`src/rtl/tbec_pkg.sv`:
```
// Shared TBEC types, widths and codeword field offsets for the stream encoder.
// Imported by the lane core and by the top-level encoder.
package tbec_pkg;

   localparam int TBEC_DATA_W = 16;
   localparam int TBEC_CODE_W = 32;

   typedef logic [TBEC_DATA_W-1:0] tbec_data_t;
   typedef logic [TBEC_CODE_W-1:0] tbec_code_t;

   // Codeword layout: systematic bits on top, then DI, P and X check fields
   localparam int TBEC_SYS_MSB = 31;
   localparam int TBEC_SYS_LSB = 16;
   localparam int TBEC_DI_MSB  = 15;
   localparam int TBEC_DI_LSB  = 12;
   localparam int TBEC_P_MSB   = 11;
   localparam int TBEC_P_LSB   = 8;
   localparam int TBEC_X_MSB   = 7;
   localparam int TBEC_X_LSB   = 0;

   typedef enum logic [1:0] {
      BUF_EMPTY = 2'd0,
      BUF_ONE   = 2'd1,
      BUF_FULL  = 2'd2
   } buf_state_t;

endpackage

```
`src/rtl/tbec_stream_encoder_lane_core.sv`:
```
// Combinational TBEC encode of one 16-bit lane into a 32-bit codeword.
// Nibble bit index 1 is the nibble MSB, index 4 the nibble LSB.
module tbec_lane_core
   import tbec_pkg::*;
(
   input  tbec_data_t data,
   output tbec_code_t code
);

   logic [3:0] a;
   logic [3:0] b;
   logic [3:0] c;
   logic [3:0] d;
   logic [3:0] di_field;
   logic [3:0] p_field;
   logic [7:0] x_field;
   logic [15:0] sys_field;

   assign a = data[15:12];
   assign b = data[11:8];
   assign c = data[7:4];
   assign d = data[3:0];

   // Systematic part interleaves the four nibbles bit-plane by bit-plane
   assign sys_field = {a[3], b[3], c[3], d[3],
                       a[2], b[2], c[2], d[2],
                       a[1], b[1], c[1], d[1],
                       a[0], b[0], c[0], d[0]};

   // Field order {DI1, DI4, DI2, DI3}
   assign di_field = {a[3] ^ b[2] ^ c[3] ^ d[2],
                      a[0] ^ b[1] ^ c[0] ^ d[1],
                      a[2] ^ b[3] ^ c[2] ^ d[3],
                      a[1] ^ b[0] ^ c[1] ^ d[0]};

   // Field order {P1, P4, P2, P3}
   assign p_field = {a[3] ^ a[2] ^ b[3] ^ b[2],
                     c[1] ^ c[0] ^ d[1] ^ d[0],
                     c[3] ^ c[2] ^ d[3] ^ d[2],
                     a[1] ^ a[0] ^ b[1] ^ b[0]};

   assign x_field = {a[3] ^ a[1], a[2] ^ a[0],
                     b[3] ^ b[1], b[2] ^ b[0],
                     c[3] ^ c[1], c[2] ^ c[0],
                     d[3] ^ d[1], d[2] ^ d[0]};

   always_comb begin
      code = '0;
      code[TBEC_SYS_MSB:TBEC_SYS_LSB] = sys_field;
      code[TBEC_DI_MSB:TBEC_DI_LSB]   = di_field;
      code[TBEC_P_MSB:TBEC_P_LSB]     = p_field;
      code[TBEC_X_MSB:TBEC_X_LSB]     = x_field;
   end

endmodule

```
`src/rtl/tbec_stream_encoder.sv`:
```
// Multi-lane streaming TBEC encoder with a 2-entry registered output buffer.
// Optional fault injection on pushed codewords when TBEC_ERR_INJ_EN is defined.
module tbec_stream_encoder
   import tbec_pkg::*;
#(
   parameter int LANES = 4,
   parameter int TAG_W = 4,
   parameter int CNT_W = 16
) (
   input  logic                         clk,
   input  logic                         rst,
   input  logic                         s_valid,
   output logic                         s_ready,
   input  logic [TBEC_DATA_W*LANES-1:0] s_data,
   input  logic [TAG_W-1:0]             s_tag,
   output logic                         m_valid,
   input  logic                         m_ready,
   output logic [TBEC_CODE_W*LANES-1:0] m_code,
   output logic [TAG_W-1:0]             m_tag,
   output logic [CNT_W-1:0]             beat_cnt,
   input  logic                         clr_cnt
`ifdef TBEC_ERR_INJ_EN
   ,
   input  logic                         inj_en,
   input  logic [TBEC_CODE_W*LANES-1:0] inj_mask
`endif
);

   localparam int CODE_BUS_W = TBEC_CODE_W * LANES;

   logic [CODE_BUS_W-1:0] enc_code;
   logic [CODE_BUS_W-1:0] push_code;
   logic [CODE_BUS_W-1:0] spare_code;
   logic [TAG_W-1:0]      spare_tag;
   buf_state_t            state;
   logic                  push;
   logic                  pop;

   for (genvar k = 0; k < LANES; k++) begin : g_lane
      tbec_lane_core u_core (
         .data (s_data[TBEC_DATA_W*k +: TBEC_DATA_W]),
         .code (enc_code[TBEC_CODE_W*k +: TBEC_CODE_W])
      );
   end

`ifdef TBEC_ERR_INJ_EN
   assign push_code = inj_en ? (enc_code ^ inj_mask) : enc_code;
`else
   assign push_code = enc_code;
`endif

   // s_ready is a register, so no combinational path runs from m_ready
   assign push = s_valid & s_ready;
   assign pop  = m_valid & m_ready;

   // state     | meaning
   // BUF_EMPTY | no entry held, m_valid low
   // BUF_ONE   | head entry on m_code/m_tag
   // BUF_FULL  | head on m_code plus one spare entry, s_ready low
   always_ff @(posedge clk or posedge rst) begin
      if (rst) begin
         state      <= BUF_EMPTY;
         s_ready    <= 1'b0;
         m_valid    <= 1'b0;
         m_code     <= '0;
         m_tag      <= '0;
         spare_code <= '0;
         spare_tag  <= '0;
      end else begin
         case (state)
            BUF_EMPTY: begin
               s_ready <= 1'b1;
               if (push) begin
                  m_code  <= push_code;
                  m_tag   <= s_tag;
                  m_valid <= 1'b1;
                  state   <= BUF_ONE;
               end
            end
            BUF_ONE: begin
               s_ready <= 1'b1;
               if (push && pop) begin
                  m_code <= push_code;
                  m_tag  <= s_tag;
               end else if (push) begin
                  spare_code <= push_code;
                  spare_tag  <= s_tag;
                  s_ready    <= 1'b0;
                  state      <= BUF_FULL;
               end else if (pop) begin
                  m_valid <= 1'b0;
                  state   <= BUF_EMPTY;
               end
            end
            BUF_FULL: begin
               if (pop) begin
                  m_code  <= spare_code;
                  m_tag   <= spare_tag;
                  s_ready <= 1'b1;
                  state   <= BUF_ONE;
               end else begin
                  s_ready <= 1'b0;
               end
            end
            default: begin
               s_ready <= 1'b0;
               m_valid <= 1'b0;
               state   <= BUF_EMPTY;
            end
         endcase
      end
   end

   always_ff @(posedge clk or posedge rst) begin
      if (rst) begin
         beat_cnt <= '0;
      end else if (clr_cnt) begin
         beat_cnt <= '0;
      end else if (pop) begin
         beat_cnt <= beat_cnt + CNT_W'(1);
      end
   end

endmodule

```
`config.mk`:
```
export PLATFORM = ihp-sg13g2
export DESIGN_NAME = tbec_stream_encoder
export DESIGN_NICKNAME = d
export VERILOG_FILES = /design/src/rtl/tbec_pkg.sv /design/src/rtl/tbec_stream_encoder_lane_core.sv /design/src/rtl/tbec_stream_encoder.sv
export SDC_FILE = /design/constraint.sdc
export NUM_CORES = 1
export LEC_CHECK = 0
export BUFFER_PORTS_ARGS = -buffer_cell sg13g2_buf_2
export CAP_MARGIN = 10
export CORE_ASPECT_RATIO = 2
export CORE_MARGIN = 22
export CORE_UTILIZATION = 52
export DETAILED_ROUTE_END_ITERATION = 8
export GPL_TIMING_DRIVEN = 0
export PLACE_DENSITY = 0.89
export SLEW_MARGIN = 30
export SYNTH_ARGS = -nofsm -noshare
export SYNTH_HDL_FRONTEND = slang
export SYNTH_HIERARCHICAL = 1
export SYNTH_SLANG_ARGS = --single-unit
```
`constraint.sdc`:
```
create_clock -name clk -period 5.7 [get_ports clk]
set_clock_uncertainty 0.1 [all_clocks]
set_input_delay 0.285 -clock clk [delete_from_list [all_inputs] [get_ports clk]]
set_output_delay 0.285 -clock clk [all_outputs]
set_load 0.02 [all_outputs]
```
[After elaboration in Yosys (flattened, before gate mapping)]
Cells that the tools add are included.
Operators by class
  mux-type cells: 25
  reduce and logical (&&, ||, !) cells: 8
  equal/unequal tests: 9
  bitwise operators: 132
  add/sub/neg operators: 1
Operator list (count)
  128-bit two-way mux: 3
  128-bit one-hot mux with 3 select lines: 1
  1-bit bitwise XOR: 128
  16-bit two-way mux: 2
  16-bit by 1-bit adder with 16-bit output, second input constant: 1
  4-bit two-way mux: 3
  2-bit != test, second input constant: 6
  4-bit one-hot mux with 3 select lines: 1
  2-bit two-way mux: 5
  4-bit AND reduction: 2
  1-bit two-way mux: 7
  1-bit one-hot mux with 3 select lines: 2
  2-bit one-hot mux with 3 select lines: 1
  5-bit AND reduction: 1
  3-bit != test, second input constant: 1
  3-bit AND reduction: 1
  3-bit nonzero test: 1
  1-bit AND: 2
  2-bit by 1-bit equality test with 1-bit output, second input constant: 1
  2-bit equality test, second input constant: 1
  2-bit logical NOT: 1
  1-bit inverter: 2
  2-bit nonzero test: 1
  1-bit logical AND: 1
Storage, ports and cells
  word-level logic and storage cells: 183
  register bits after elaboration: 284
  input port bits: 73

[Longest topological paths before layout]
Gate-level depths: netlist of run 1.
  depth after elaboration: 5
  gate-level depth with buffers: 8
  gate-level depth less buffers: 4

[Modules after synthesis]
The synthesis of run 1 kept the hierarchy.
By module, submodules not included
  tbec_stream_encoder: times used 1, area each 23289.6 um^2, cells an instance 818
  tbec_lane_core: times used 4, area each 464.5 um^2, cells an instance 40

[Worst setup path before layout of run 1]
No wires, ideal clock.
  path type: input to register
  start point: input s_valid
  end point: register spare_code[107]
  buffers on the path: 3
  arrival time: 0.993 ns
  required time: 5.478 ns
  cell stages on the path: 7
  setup slack: 4.485 ns
  path through: nand2_2 > nor2_2 > and3_1 > buf_8 > buf_16 > buf_16 > mux2_1
On the way
  longest elaborated chain between the ends: 4
RTL lines
  start, declared: RTL line tbec_stream_encoder.sv:12  | input logic s_valid,
  1-bit AND *: RTL line tbec_stream_encoder.sv:53  | assign push = s_valid & s_ready;
  1-bit logical AND: RTL line tbec_stream_encoder.sv:82  | if (push && pop) begin
  1-bit inverter (no line)
  3-bit AND reduction (no line) *
  end signal, assigned: RTL line tbec_stream_encoder.sv:86  | spare_code <= push_code;
  end, declared: RTL line tbec_stream_encoder.sv:33  | logic [CODE_BUS_W-1:0] spare_code;
Every way passes the cells marked *; elsewhere a longest branch is shown, timed or not.
A chain may end at the register's enable or synchronous reset.

[Worst setup path in the final report of run 1]
  start point: register m_valid
  end point: register m_code[118]
On the way
  longest elaborated chain between the ends: 4
  elaborated cells on any way between the ends: 5
RTL lines
  start, declared: RTL line tbec_stream_encoder.sv:16  | output logic m_valid,
  start signal, assigned: RTL line tbec_stream_encoder.sv:64  | m_valid <= 1'b0;
  start signal, assigned: RTL line tbec_stream_encoder.sv:76  | m_valid <= 1'b1;
  start signal, assigned: RTL line tbec_stream_encoder.sv:91  | m_valid <= 1'b0;
  1-bit AND *: RTL line tbec_stream_encoder.sv:54  | assign pop = m_valid & m_ready;
  1-bit logical AND: RTL line tbec_stream_encoder.sv:82
  2-bit != test (no line)
  4-bit AND reduction (no line) *
  end signal, assigned: RTL line tbec_stream_encoder.sv:74  | m_code <= push_code;
  end signal, assigned: RTL line tbec_stream_encoder.sv:83  | m_code <= push_code;
  end signal, assigned: RTL line tbec_stream_encoder.sv:97  | m_code <= spare_code;
  end, declared: RTL line tbec_stream_encoder.sv:18  | output logic [TBEC_CODE_W*LANES-1:0] m_code,
Marked as above.

==> results of run 1 <==
## routing by layer
| metal | vias up | global-route usage, % | part of all wire [%] |
|---|---|---|---|
| Metal1 | 4331 | - | - |
| Metal2 | 4153 | 24.84 | 55 |
| Metal3 | 131 | 13.83 | 42 |
| Metal4 | 0 | 0.01856 | 2.4 |
| Metal5 | - | 0 | 0 |
## synth_stat cells (all sizes together), types with 2 or more instances
cell type	number
nand2	10
xnor2	52
inv	3
nor4	3
mux2	397
nand4	7
dfrbpq	284
o21ai	5
buf	118
nand2b	2
xor2	57
or3	2
nor2	19
nand3	5
nor3	3
a21oi	3
## per-stage QoR
stage	worst slack, ps	TNS, ps	cell area [sq um]	std cells	util [%]
global route	3391	0	30080	1345	62.60
global placement	-1378	-376360	27150	1199	56.50
floorplan	314.7	0	25150	978	-
detailed placement	3342	0	27850	1295	57.95
CTS	3478	0	30080	1345	62.60
finish	3544	0	30080	1345	62.60
## cell families after synthesis
logic type             count (synthesis)
multiplexers                         397
XOR/XNOR                             109
AO/OA/AOI/OAI                         10
buffers and inverters                121
flip-flops                           284
AND/OR/NAND/NOR                       57
## cell usage in the layout (no fill, tap or decap), types with 2 or more instances in the layout
| cell type | Yosys | routed |
|---|---|---|
| dfrbpq_1 | 284 | 284 |
| a21oi_2 | 2 | 2 |
| inv_1 | 3 | 3 |
| buf_2 | 5 | 226 |
| nand2b_1 | 2 | 2 |
| nor3_1 | 3 | 3 |
| nand3_1 | 5 | 5 |
| or3_1 | 2 | 2 |
| buf_4 | 17 | 17 |
| mux2_2 | 3 | 3 |
| buf_16 | 17 | 66 |
| nand4_1 | 7 | 7 |
| xor2_1 | 57 | 57 |
| o21ai_1 | 5 | 5 |
| nand2_1 | 9 | 9 |
| nor4_1 | 2 | 2 |
| buf_1 | 69 | 165 |
| nor2_1 | 18 | 18 |
| xnor2_1 | 52 | 52 |
| buf_8 | 10 | 10 |
| mux2_1 | 394 | 394 |
## path summary, 6_finish.rpt
| kind | startpoint | to | slack, ps | cells past startpoint |
|---|---|---|---|---|
| setup reg to reg | m_valid | m_code[118] | 3540 | 10 |
| min in group asynchronous | rst | spare_code[107] | 420 | 3 |
| hold reg to reg | m_code[66] | m_code[66] | 210 | 1 |
| hold / removal | clr_cnt | beat_cnt[14] | 50 | 2 |
| setup / recovery | m_valid | m_code[118] | 3540 | 10 |
| max in group asynchronous | rst | beat_cnt[4] | 4060 | 7 |
## cell type report
type	count	area (sq um)	area share, %
sequential	284	13910	46.25
multi-input combinational	573	9419	31.31
timing repair buffer	317	2702	8.981
clock buffer	49	2223	7.388
buffer	118	1800	5.983
inverter	3	16.33	0.05428
clock inverter	1	10.89	0.03619
## sequential cells by signal, indices dropped and copies added (netlist names)
| register | count |
|---|---|
| m_code | 128 |
| m_tag | 4 |
| spare_code | 128 |
| m_valid | 1 |
| state | 2 |
| beat_cnt | 16 |
| s_ready | 1 |
| spare_tag | 4 |
## worst max-delay path: cells and delay by family, from the launching register on
family	cells	cell delay [ps]
buffers and inverters	7	1340
muxes	1	230
DFF	1	190
AOI/OAI and AO/OA	1	100
and+or+nand+nor	1	70
## where the power goes
| part | switching [W] | internal, W | total, W |
|---|---|---|---|
| Combinational | 0.0000975 | 0.0000536 | 0.000151 |
| Sequential | 0 | 0.00270 | 0.00270 |
| Clock | 0.000609 | 0.00125 | 0.00186 |
==> impl_metrics.json, run 1 <==
{
  "cts-root-buf": "buf_16",
  "dieHeight_microns": 355,
  "n_antenna_cell": 0,
  "dieArea_sq_mm": 0.07082,
  "cts_buffers": 45,
  "antenna_left": 0,
  "initialDrtViolationCount": 438,
  "dp_hpwl_microns": 39040,
  "wl_metal3_microns": 21210,
  "period_needed_ps": 2156,
  "cts_hold_buf": 0,
  "design.portCount": 223,
  "drt_wl_total_microns": 49980,
  "area_delta_synth_final_pct": 19.63,
  "post-route-period-util_pct": 37.83,
  "hold_path.class": "in2reg",
  "max_freq_mhz": 463.8,
  "placeableCoreArea_sq_mm": 0.04806,
  "drv_slew": 0,
  "insertion_delay_ps": 270,
  "cts_tree": "done",
  "overflow": 0,
  "drt_first_pass_iters": 4,
  "whs_ps": 51.13,
  "p_per_area_mw_per_mm2": 156.6,
  "ys.flop_type": "dfrbpq_1",
  "antenna_found_initial": 0,
  "n_tap_cell": 0,
  "grt_pass1_vias": 9460,
  "synth-xor-area-share_pct": 6.291,
  "avgRoutedWirePerCell_microns": 37.16,
  "power_w": 0.004711,
  "cp_cell_sequence": "buf_8, and2_1, buf_2, a21oi_2, buf_8, buf_16, buf_1, buf_16, buf_1, mux2_1",
  "vias": 8615,
  "cp_slowest_cell": "buf_1",
  "wl_metal2_microns": 27590,
  "synth_warnings": 7,
  "muxShareOfSynthArea_pct": 28.67,
  "critical_path.max_fanout": 8,
  "cp.arrival_ps": 2200,
  "synth_area_sq_mm": 0.02515,
  "synth_cell_types": 33,
  "fp.dieW_microns": 199.5,
  "rsz0062_at_grt": "false",
  "cp_data_required_time_ps": 5750,
  "yosysTopAreaCell": "dfrbpq_1",
  "yosysTopAreaCellShare_pct": 55.32,
  "cts_setup_buffers": 0,
  "viasPerCell": 6.405,
  "start_util_pct": 52.33,
  "status": "completed",
  "peakVddDrop_uv": 1582,
  "fill_cells": 2114,
  "rows": 82,
  "place.gp.congestion": 0.5367,
  "synth_compound_area_share_pct": 0.4255,
  "startpoint_type": "register",
  "cts_sinks": 284,
  "portBuffers": 221,
  "h-tree-depth": 3,
  "clockBufferDepth": 3,
  "nets": 1415,
  "synthTopCellsByArea": "dfrbpq_1, mux2_1, xor2_1, buf_16, xnor2_1",
  "cpPeakStageDelay_ps": 480,
  "grt_max_degree": 9,
  "synth.net_count": 1051,
  "routed-wl-metal4_microns": 1182,
  "syn_avg_cell_area_sq_um": 25.71,
  "synth_simple_gate_area_share_pct": 2.071,
  "end_kind": "register",
  "clkTransAtPathRegs_ps": 30,
  "drc": 0,
  "drive_above_1_share_pct": 24.39,
  "final-setup-viol-count": 0,
  "worstMarginPinSlew_ps": 630.5,
  "grt_use_total_pct": 9.393,
  "synth_comb_area_leader": "multiplexers",
  "synth-seq-cells": 284,
  "critPathKind": "reg2reg",
  "cap_viol_max_count": 0,
  "synth_seq_area_share_pct": 55.32,
  "cts.repair.resized": 0,
  "slew_headroom_pct": 74.86,
  "drv_fanout": 0,
  "grt_pass1_wl_microns": 74230,
  "syn_inst": 978,
  "hold_viol_final": 0,
  "p_leak_nw": 1403
}
Power figures use the tool's default switching activity.
==> inputs of run 2 (changes only) <==
--- a/config.mk
+++ b/config.mk
@@ -9,7 +9,7 @@
 export CAP_MARGIN = 10
 export CORE_ASPECT_RATIO = 2
 export CORE_MARGIN = 22
-export CORE_UTILIZATION = 52
+export CORE_UTILIZATION = 55
 export DETAILED_ROUTE_END_ITERATION = 8
 export GPL_TIMING_DRIVEN = 0
 export PLACE_DENSITY = 0.89
==> constraint.sdc (replaced) <==
create_clock -name clk -period 2.18 [get_ports clk]
set_clock_uncertainty 0.1 [all_clocks]
set_input_delay 0.109 -clock clk [delete_from_list [all_inputs] [get_ports clk]]
set_output_delay 0.109 -clock clk [all_outputs]
set_load 0.02 [all_outputs]
==> run 2 against run 1 <==
Net effect: via count increased by 0.70%; utilization increased by 4.9 points; hold slack got worse by 12 ps; cell area increased by 0.95%; total power increased to 2.6 times the previous value; flip-flop and latch count unchanged; die area decreased by 4.5%; global-route usage increased by 0.38 points; clock-buffer cell count unchanged; register-to-register slack got worse by 3300 ps; critical path type is now in2reg; largest cell class unchanged; largest power group unchanged.
==> impl_metrics.json, run 2 (synthesized netlist as in run 1, its figures left out) <==
{
  "status": "completed",
  "post-route-period-util_pct": 93.46,
  "cp_cell_sequence": "dlygate4sd3_1, buf_2, nand2_2, nor2_2, and3_1, buf_8, buf_16, buf_2, buf_16, buf_1, mux2_1",
  "placeableCoreArea_sq_mm": 0.04501,
  "startpoint_type": "input pin",
  "n_tap_cell": 0,
  "wl_metal3_microns": 21320,
  "rsz0062_at_grt": "false",
  "seqCellArea_sq_mm": 0.01391,
  "multi_input_area_sq_mm": 0.009419,
  "drv_slew": 0,
  "p_clk_share_pct": 39.4,
  "insertion_delay_ps": 270,
  "vias": 8675,
  "portBuffers": 221,
  "grt_max_degree": 9,
  "final_common_cell": "mux2_1",
  "period_needed_ps": 2037,
  "cp_data_required_time_ps": 2230,
  "switching_power_w": 0.001849,
  "area_delta_synth_final_pct": 20.76,
  "grt_pass1_wl_microns": 74210,
  "fp.dieW_microns": 195.2,
  "antenna_found_initial": 0,
  "power_w": 0.01233,
  "cts_tree": "done",
  "n_antenna_cell": 0,
  "routed-wl-metal4_microns": 820,
  "start_util_pct": 55.87,
  "hold_path.class": "in2reg",
  "pwr-share-comb_pct": 3.4,
  "cp_slowest_cell": "dlygate4sd3_1",
  "clockBufferDepth": 3,
  "rows": 79,
  "peakVddDrop_uv": 4473,
  "drc": 0,
  "cap_viol_max_count": 0,
  "cts-root-buf": "buf_16",
  "cts_sinks": 284,
  "final-setup-viol-count": 0,
  "initialDrtViolationCount": 449,
  "grt_pass1_vias": 9468,
  "final_util_pct": 67.48,
  "final_cell_mix": "mux2_1, dfrbpq_1, buf_2, buf_1, buf_16",
  "viasPerCell": 6.369,
  "place_inst": 1295,
  "wl_metal2_microns": 28170,
  "dieArea_sq_mm": 0.06762,
  "crit_family": "buffers and inverters",
  "top_regs": "m_code: 128 flops, spare_code: 128 flops, beat_cnt: 16 flops",
  "worstMarginPinSlew_ps": 343.1,
  "p_leak_nw": 1203,
  "design.portCount": 223,
  "critPathKind": "in2reg",
  "h-tree-depth": 3,
  "cts_buffers": 45,
  "drive_above_1_share_pct": 24.30,
  "end_kind": "register",
  "p_per_area_mw_per_mm2": 406.0,
  "p_int_w": 0.01048,
  "drt_wl_total_microns": 50310,
  "avgRoutedWirePerCell_microns": 36.94,
  "grt_use_total_pct": 9.770,
  "antenna_left": 0,
  "dieHeight_microns": 346.4,
  "fill_cells": 1827,
  "drv_fanout": 0,
  "place.gp.congestion": 0.5507,
  "critical_path_buf_inv_count": 7,
  "dp_hpwl_microns": 38390,
  "max_freq_mhz": 490.8,
  "p_seq_share_pct": 57.2,
  "critical_path.max_fanout": 8,
  "cpPeakStageDelay_ps": 380,
  "finalSetupTns_ps": 0,
  "fin_cells": 1362,
  "clkTransAtPathRegs_ps": 20,
  "nets": 1432,
  "cp.arrival_ps": 2090,
  "switching_share_pct": 14.99,
  "overflow": 0,
  "hold_viol_final": 0,
  "slew_headroom_pct": 86.32,
  "drt_first_pass_iters": 4
}
-- run 2: cell count changes in the layout (fill, tap and decap cells not counted) --
cell,delta
buf_1,-2
buf_2,+2
dlygate4sd3_1,+17
inv_1,-1
inv_4,+1
-- run 2: layout make-up --
cell class	count	area share, %
clock inverter	1	0.03585
clock buffer	49	7.319
inverter	3	0.07169
buffer	118	5.927
multi-input combinational	573	31.01
timing repair buffer	334	9.822
sequential	284	45.81
-- run 2: worst paths after layout --
| kind | from | endpoint | slack, ps | cells past startpoint |
|---|---|---|---|---|
| worst max-delay path | s_valid | spare_tag[1] | 140 | 11 |
| worst min-delay path | s_data[55] | spare_code[125] | 40 | 3 |
| worst max register to register | s_ready | spare_tag[1] | 240 | 9 |
| worst min register to register | m_code[25] | m_code[25] | 210 | 1 |
| max in group asynchronous | rst | spare_code[15] | 920 | 7 |
| min in group asynchronous | rst | state[1] | 250 | 4 |
-- run 2: power groups by stage --
stage | clock network [W] | registers, W | logic [W]
floorplan | 0 | 0.00712 | 0.000217
global placement | 0 | 0.00713 | 0.000348
detailed placement | 0 | 0.00711 | 0.000387
CTS | 0.00488 | 0.00705 | 0.000407
global route | 0.00508 | 0.00705 | 0.000449
finish | 0.00486 | 0.00705 | 0.000417
-- run 2: repair_timing --
| item | in CTS | in global routing |
|---|---|---|
| hold buffers | 11 | 6 |
| hold endpoints to repair | 11 | 6 |
| setup endpoints to repair | 50 | 0 |
| setup buffers | 0 | 0 |
| gates resized for setup | 2 | 0 |
-- run 2: worst register-to-register path: cells and delay by family (launching register included) --
kind | cells | stage delay (ps)
buf+inv | 5 | 920
simple gates | 3 | 360
mux | 1 | 240
flops | 1 | 200
-- run 2: metrics by stage --
step / area [sq um] / hold slack, ps / setup slack [ps]
3_3_place_gp: 27160 / 206.5 / -124.2
5_1_grt: 30370 / 0.1816 / 100.0
3_5_place_dp: 27850 / 160.1 / -27.14
4_1_cts: 30270 / 1.107 / 184.5
6_report: 30370 / 39.26 / 142.5
2_1_floorplan: 25150 / 138.1 / 521.5
-- run 2: routing by layer --
metal	GRT usage, %	part of all wire (%)	up-vias
Metal5	0	0.0060	-
Metal4	0.03903	1.6	2
Metal3	14.33	42	136
Metal2	26.03	56	4162
Metal1	-	-	4375
==> inputs of run 3 (changes only) <==
--- a/config.mk
+++ b/config.mk
@@ -5,14 +5,17 @@
 export SDC_FILE = /design/constraint.sdc
 export NUM_CORES = 1
 export LEC_CHECK = 0
+export ABC_AREA = 1
 export BUFFER_PORTS_ARGS = -buffer_cell sg13g2_buf_2
 export CAP_MARGIN = 10
+export CELL_PAD_IN_SITES_DETAIL_PLACEMENT = 1
+export CELL_PAD_IN_SITES_GLOBAL_PLACEMENT = 2
 export CORE_ASPECT_RATIO = 2
 export CORE_MARGIN = 22
-export CORE_UTILIZATION = 55
+export CORE_UTILIZATION = 38
 export DETAILED_ROUTE_END_ITERATION = 8
 export GPL_TIMING_DRIVEN = 0
-export PLACE_DENSITY = 0.89
+export PLACE_DENSITY = 0.93
 export SLEW_MARGIN = 30
 export SYNTH_ARGS = -nofsm -noshare
 export SYNTH_HDL_FRONTEND = slang
==> constraint.sdc (replaced) <==
create_clock -name clk -period 2.18 [get_ports clk]
set_clock_uncertainty 0.1 [all_clocks]
set_input_delay 0.109 -clock clk [delete_from_list [all_inputs] [get_ports clk]]
set_output_delay 0.109 -clock clk [all_outputs]
set_load 0.01 [all_outputs]
==> run 3 against run 2 <==
Net effect: maximum frequency up 2.4%; worst setup slack improved by 47 ps; utilization shrank 21 points; critical path type unchanged; largest power group unchanged; critical endpoint is now m_code[71].
==> impl_metrics.json, run 3 <==
{
  "antenna_found_initial": 0,
  "dieArea_sq_mm": 0.09397,
  "syn_inst": 1653,
  "ys_top_cells_by_count": "dfrbpq_1, nor2_1, a21oi_1, nand2_1, inv_1",
  "final_cell_mix": "dfrbpq_1, nor2_1, a21oi_1, buf_2, nand2_1",
  "area_delta_synth_final_pct": 22.08,
  "place_ws_ps": -49.11,
  "fp.dieW_microns": 228.0,
  "top_regs": "m_code: 128 flops, spare_code: 128 flops, beat_cnt: 16 flops",
  "synth.net_count": 1726,
  "viasPerCell": 5.987,
  "rows": 97,
  "ys.flop_type": "dfrbpq_1",
  "cts-root-buf": "buf_16",
  "cts_buffers": 45,
  "synth-seq-cells": 284,
  "hold_path.class": "in2reg",
  "yosysTopAreaCellShare_pct": 54.05,
  "antenna_left": 0,
  "drv_fanout": 0,
  "peakVddDrop_uv": 8364,
  "dp_hpwl_microns": 55940,
  "rsz0062_at_grt": "false",
  "drv_slew": 0,
  "worst_slack_ps": 189.5,
  "synth_warnings": 7,
  "hold_viol_final": 0,
  "yosysTopAreaCell": "dfrbpq_1",
  "p_per_area_mw_per_mm2": 709.9,
  "start_util_pct": 38.19,
  "startpoint_type": "input pin",
  "h-tree-depth": 3,
  "n_tap_cell": 0,
  "grt_pass1_vias": 13198,
  "grt_use_total_pct": 9.855,
  "period_needed_ps": 1991,
  "drt_wl_total_microns": 70140,
  "initialDrtViolationCount": 546,
  "max_freq_mhz": 502.4,
  "portBuffers": 221,
  "final-setup-viol-count": 0,
  "insertion_delay_ps": 270,
  "clkTransAtPathRegs_ps": 20,
  "grt_max_degree": 11,
  "cap_viol_max_count": 0,
  "cp.arrival_ps": 2030,
  "synth_cell_types": 24,
  "grt_pass1_wl_microns": 104200,
  "n_antenna_cell": 0,
  "critical_path.max_fanout": 8,
  "slew_headroom_pct": 85.70,
  "critPathKind": "in2reg",
  "dieHeight_microns": 412.1,
  "p_leak_nw": 2252,
  "r2r_slack_ps": 200,
  "syn_avg_cell_area_sq_um": 15.57,
  "vias": 12506,
  "drt_first_pass_iters": 4,
  "design.portCount": 223,
  "cts_tree": "done",
  "power_w": 0.02231,
  "placeableCoreArea_sq_mm": 0.06741,
  "synthTopCellsByArea": "dfrbpq_1, a21oi_1, nor2_1, nand2_1, o21ai_1",
  "post-route-period-util_pct": 91.31,
  "final_common_cell": "dfrbpq_1",
  "nets": 2159,
  "synth_area_sq_mm": 0.02574,
  "place.gp.congestion": 0.5303,
  "status": "completed",
  "synth_seq_area_share_pct": 54.05,
  "end_kind": "register",
  "worstMarginPinSlew_ps": 358.5,
  "synth.most_common_cell": "dfrbpq_1",
  "cp_data_required_time_ps": 2220,
  "drive_above_1_share_pct": 16.99,
  "drc": 0,
  "overflow": 0,
  "clockBufferDepth": 3,
  "avgRoutedWirePerCell_microns": 33.58,
  "cts_sinks": 284
}
## run 3: layout make-up
class,count,area [sq um]
sequential,284,13910
clock inverter,1,10.89
buffer,155,1765
inverter,153,838.3
clock buffer,49,2223
multi-input combinational,1061,9232
timing repair buffer,386,3446
fill,4701,35980
## run 3: repair_timing
action                                  4_1_cts  5_1_grt
endpoints found under the setup margin       67       84
pin swaps                                     0        0
resized for setup                             2        2
hold buffers                                 25        1
setup buffers                                 0        0
endpoints found under the hold margin        30        1
## run 3: logic make-up (layout without fill, tap and decap cells)
| family | after synthesis | count (layout) | share of synthesized area [%] |
|---|---|---|---|
| AO/OA/AOI/OAI | 412 | 412 | 14.52 |
| buffers and inverters | 308 | 744 | 10.09 |
| XOR/XNOR | 96 | 96 | 5.413 |
| flip-flops | 284 | 284 | 54.05 |
| AND/OR/NAND/NOR | 553 | 553 | 15.93 |
## run 3: power by group
group          switching, W  internal, W  total [W]
combinational       0.00385      0.00262    0.00647
clock               0.00167      0.00327    0.00494
sequential         0.000681       0.0102     0.0109
## run 3: per-layer routing
metal	up-vias	wire, microns	global-route usage (%)
Metal1	6317	-	-
Metal2	5972	40400	26.86
Metal3	217	27760	13.60
Metal4	0	1975	0.3600
Metal5	-	0	0
## run 3: final timing paths
check                                    from              end  depth (start not counted)
worst max-delay path                  m_ready       m_code[71]                         13
worst min-delay path               s_data[15]    spare_code[7]                          4
worst max register to register        m_valid       m_code[71]                         11
worst min register to register  spare_code[3]    spare_code[3]                          2
max in group asynchronous                 rst       m_code[81]                          7
min in group asynchronous                 rst  spare_code[104]                          4
## run 3: per-stage QoR
| step | instances | hold slack, ps | area, sq um | setup TNS, ps | util (%) |
|---|---|---|---|---|---|
| after floorplan | 1653 | 123.1 | 25750 | 0 | - |
| after global placement | 1874 | 178.5 | 27750 | -30410 | 41.17 |
| after detailed placement | 2012 | 162.1 | 28750 | -916.8 | 42.66 |
| after CTS | 2087 | 0.4418 | 31400 | 0 | 46.58 |
| after global routing | 2089 | 0.9154 | 31430 | 0 | 46.62 |
| final | 2089 | 36.13 | 31430 | 0 | 46.62 |
## run 3: worst max-delay path, stage by stage
cell and delay, ps:
dlygate4sd3_1 350, buf_2 80, nand2_1 120, inv_1 180, nor2_1 90, a21oi_1 80, buf_2 130, buf_8 100
buf_2 280, buf_8 160, buf_1 210, nor2_1 70, a21oi_1 80
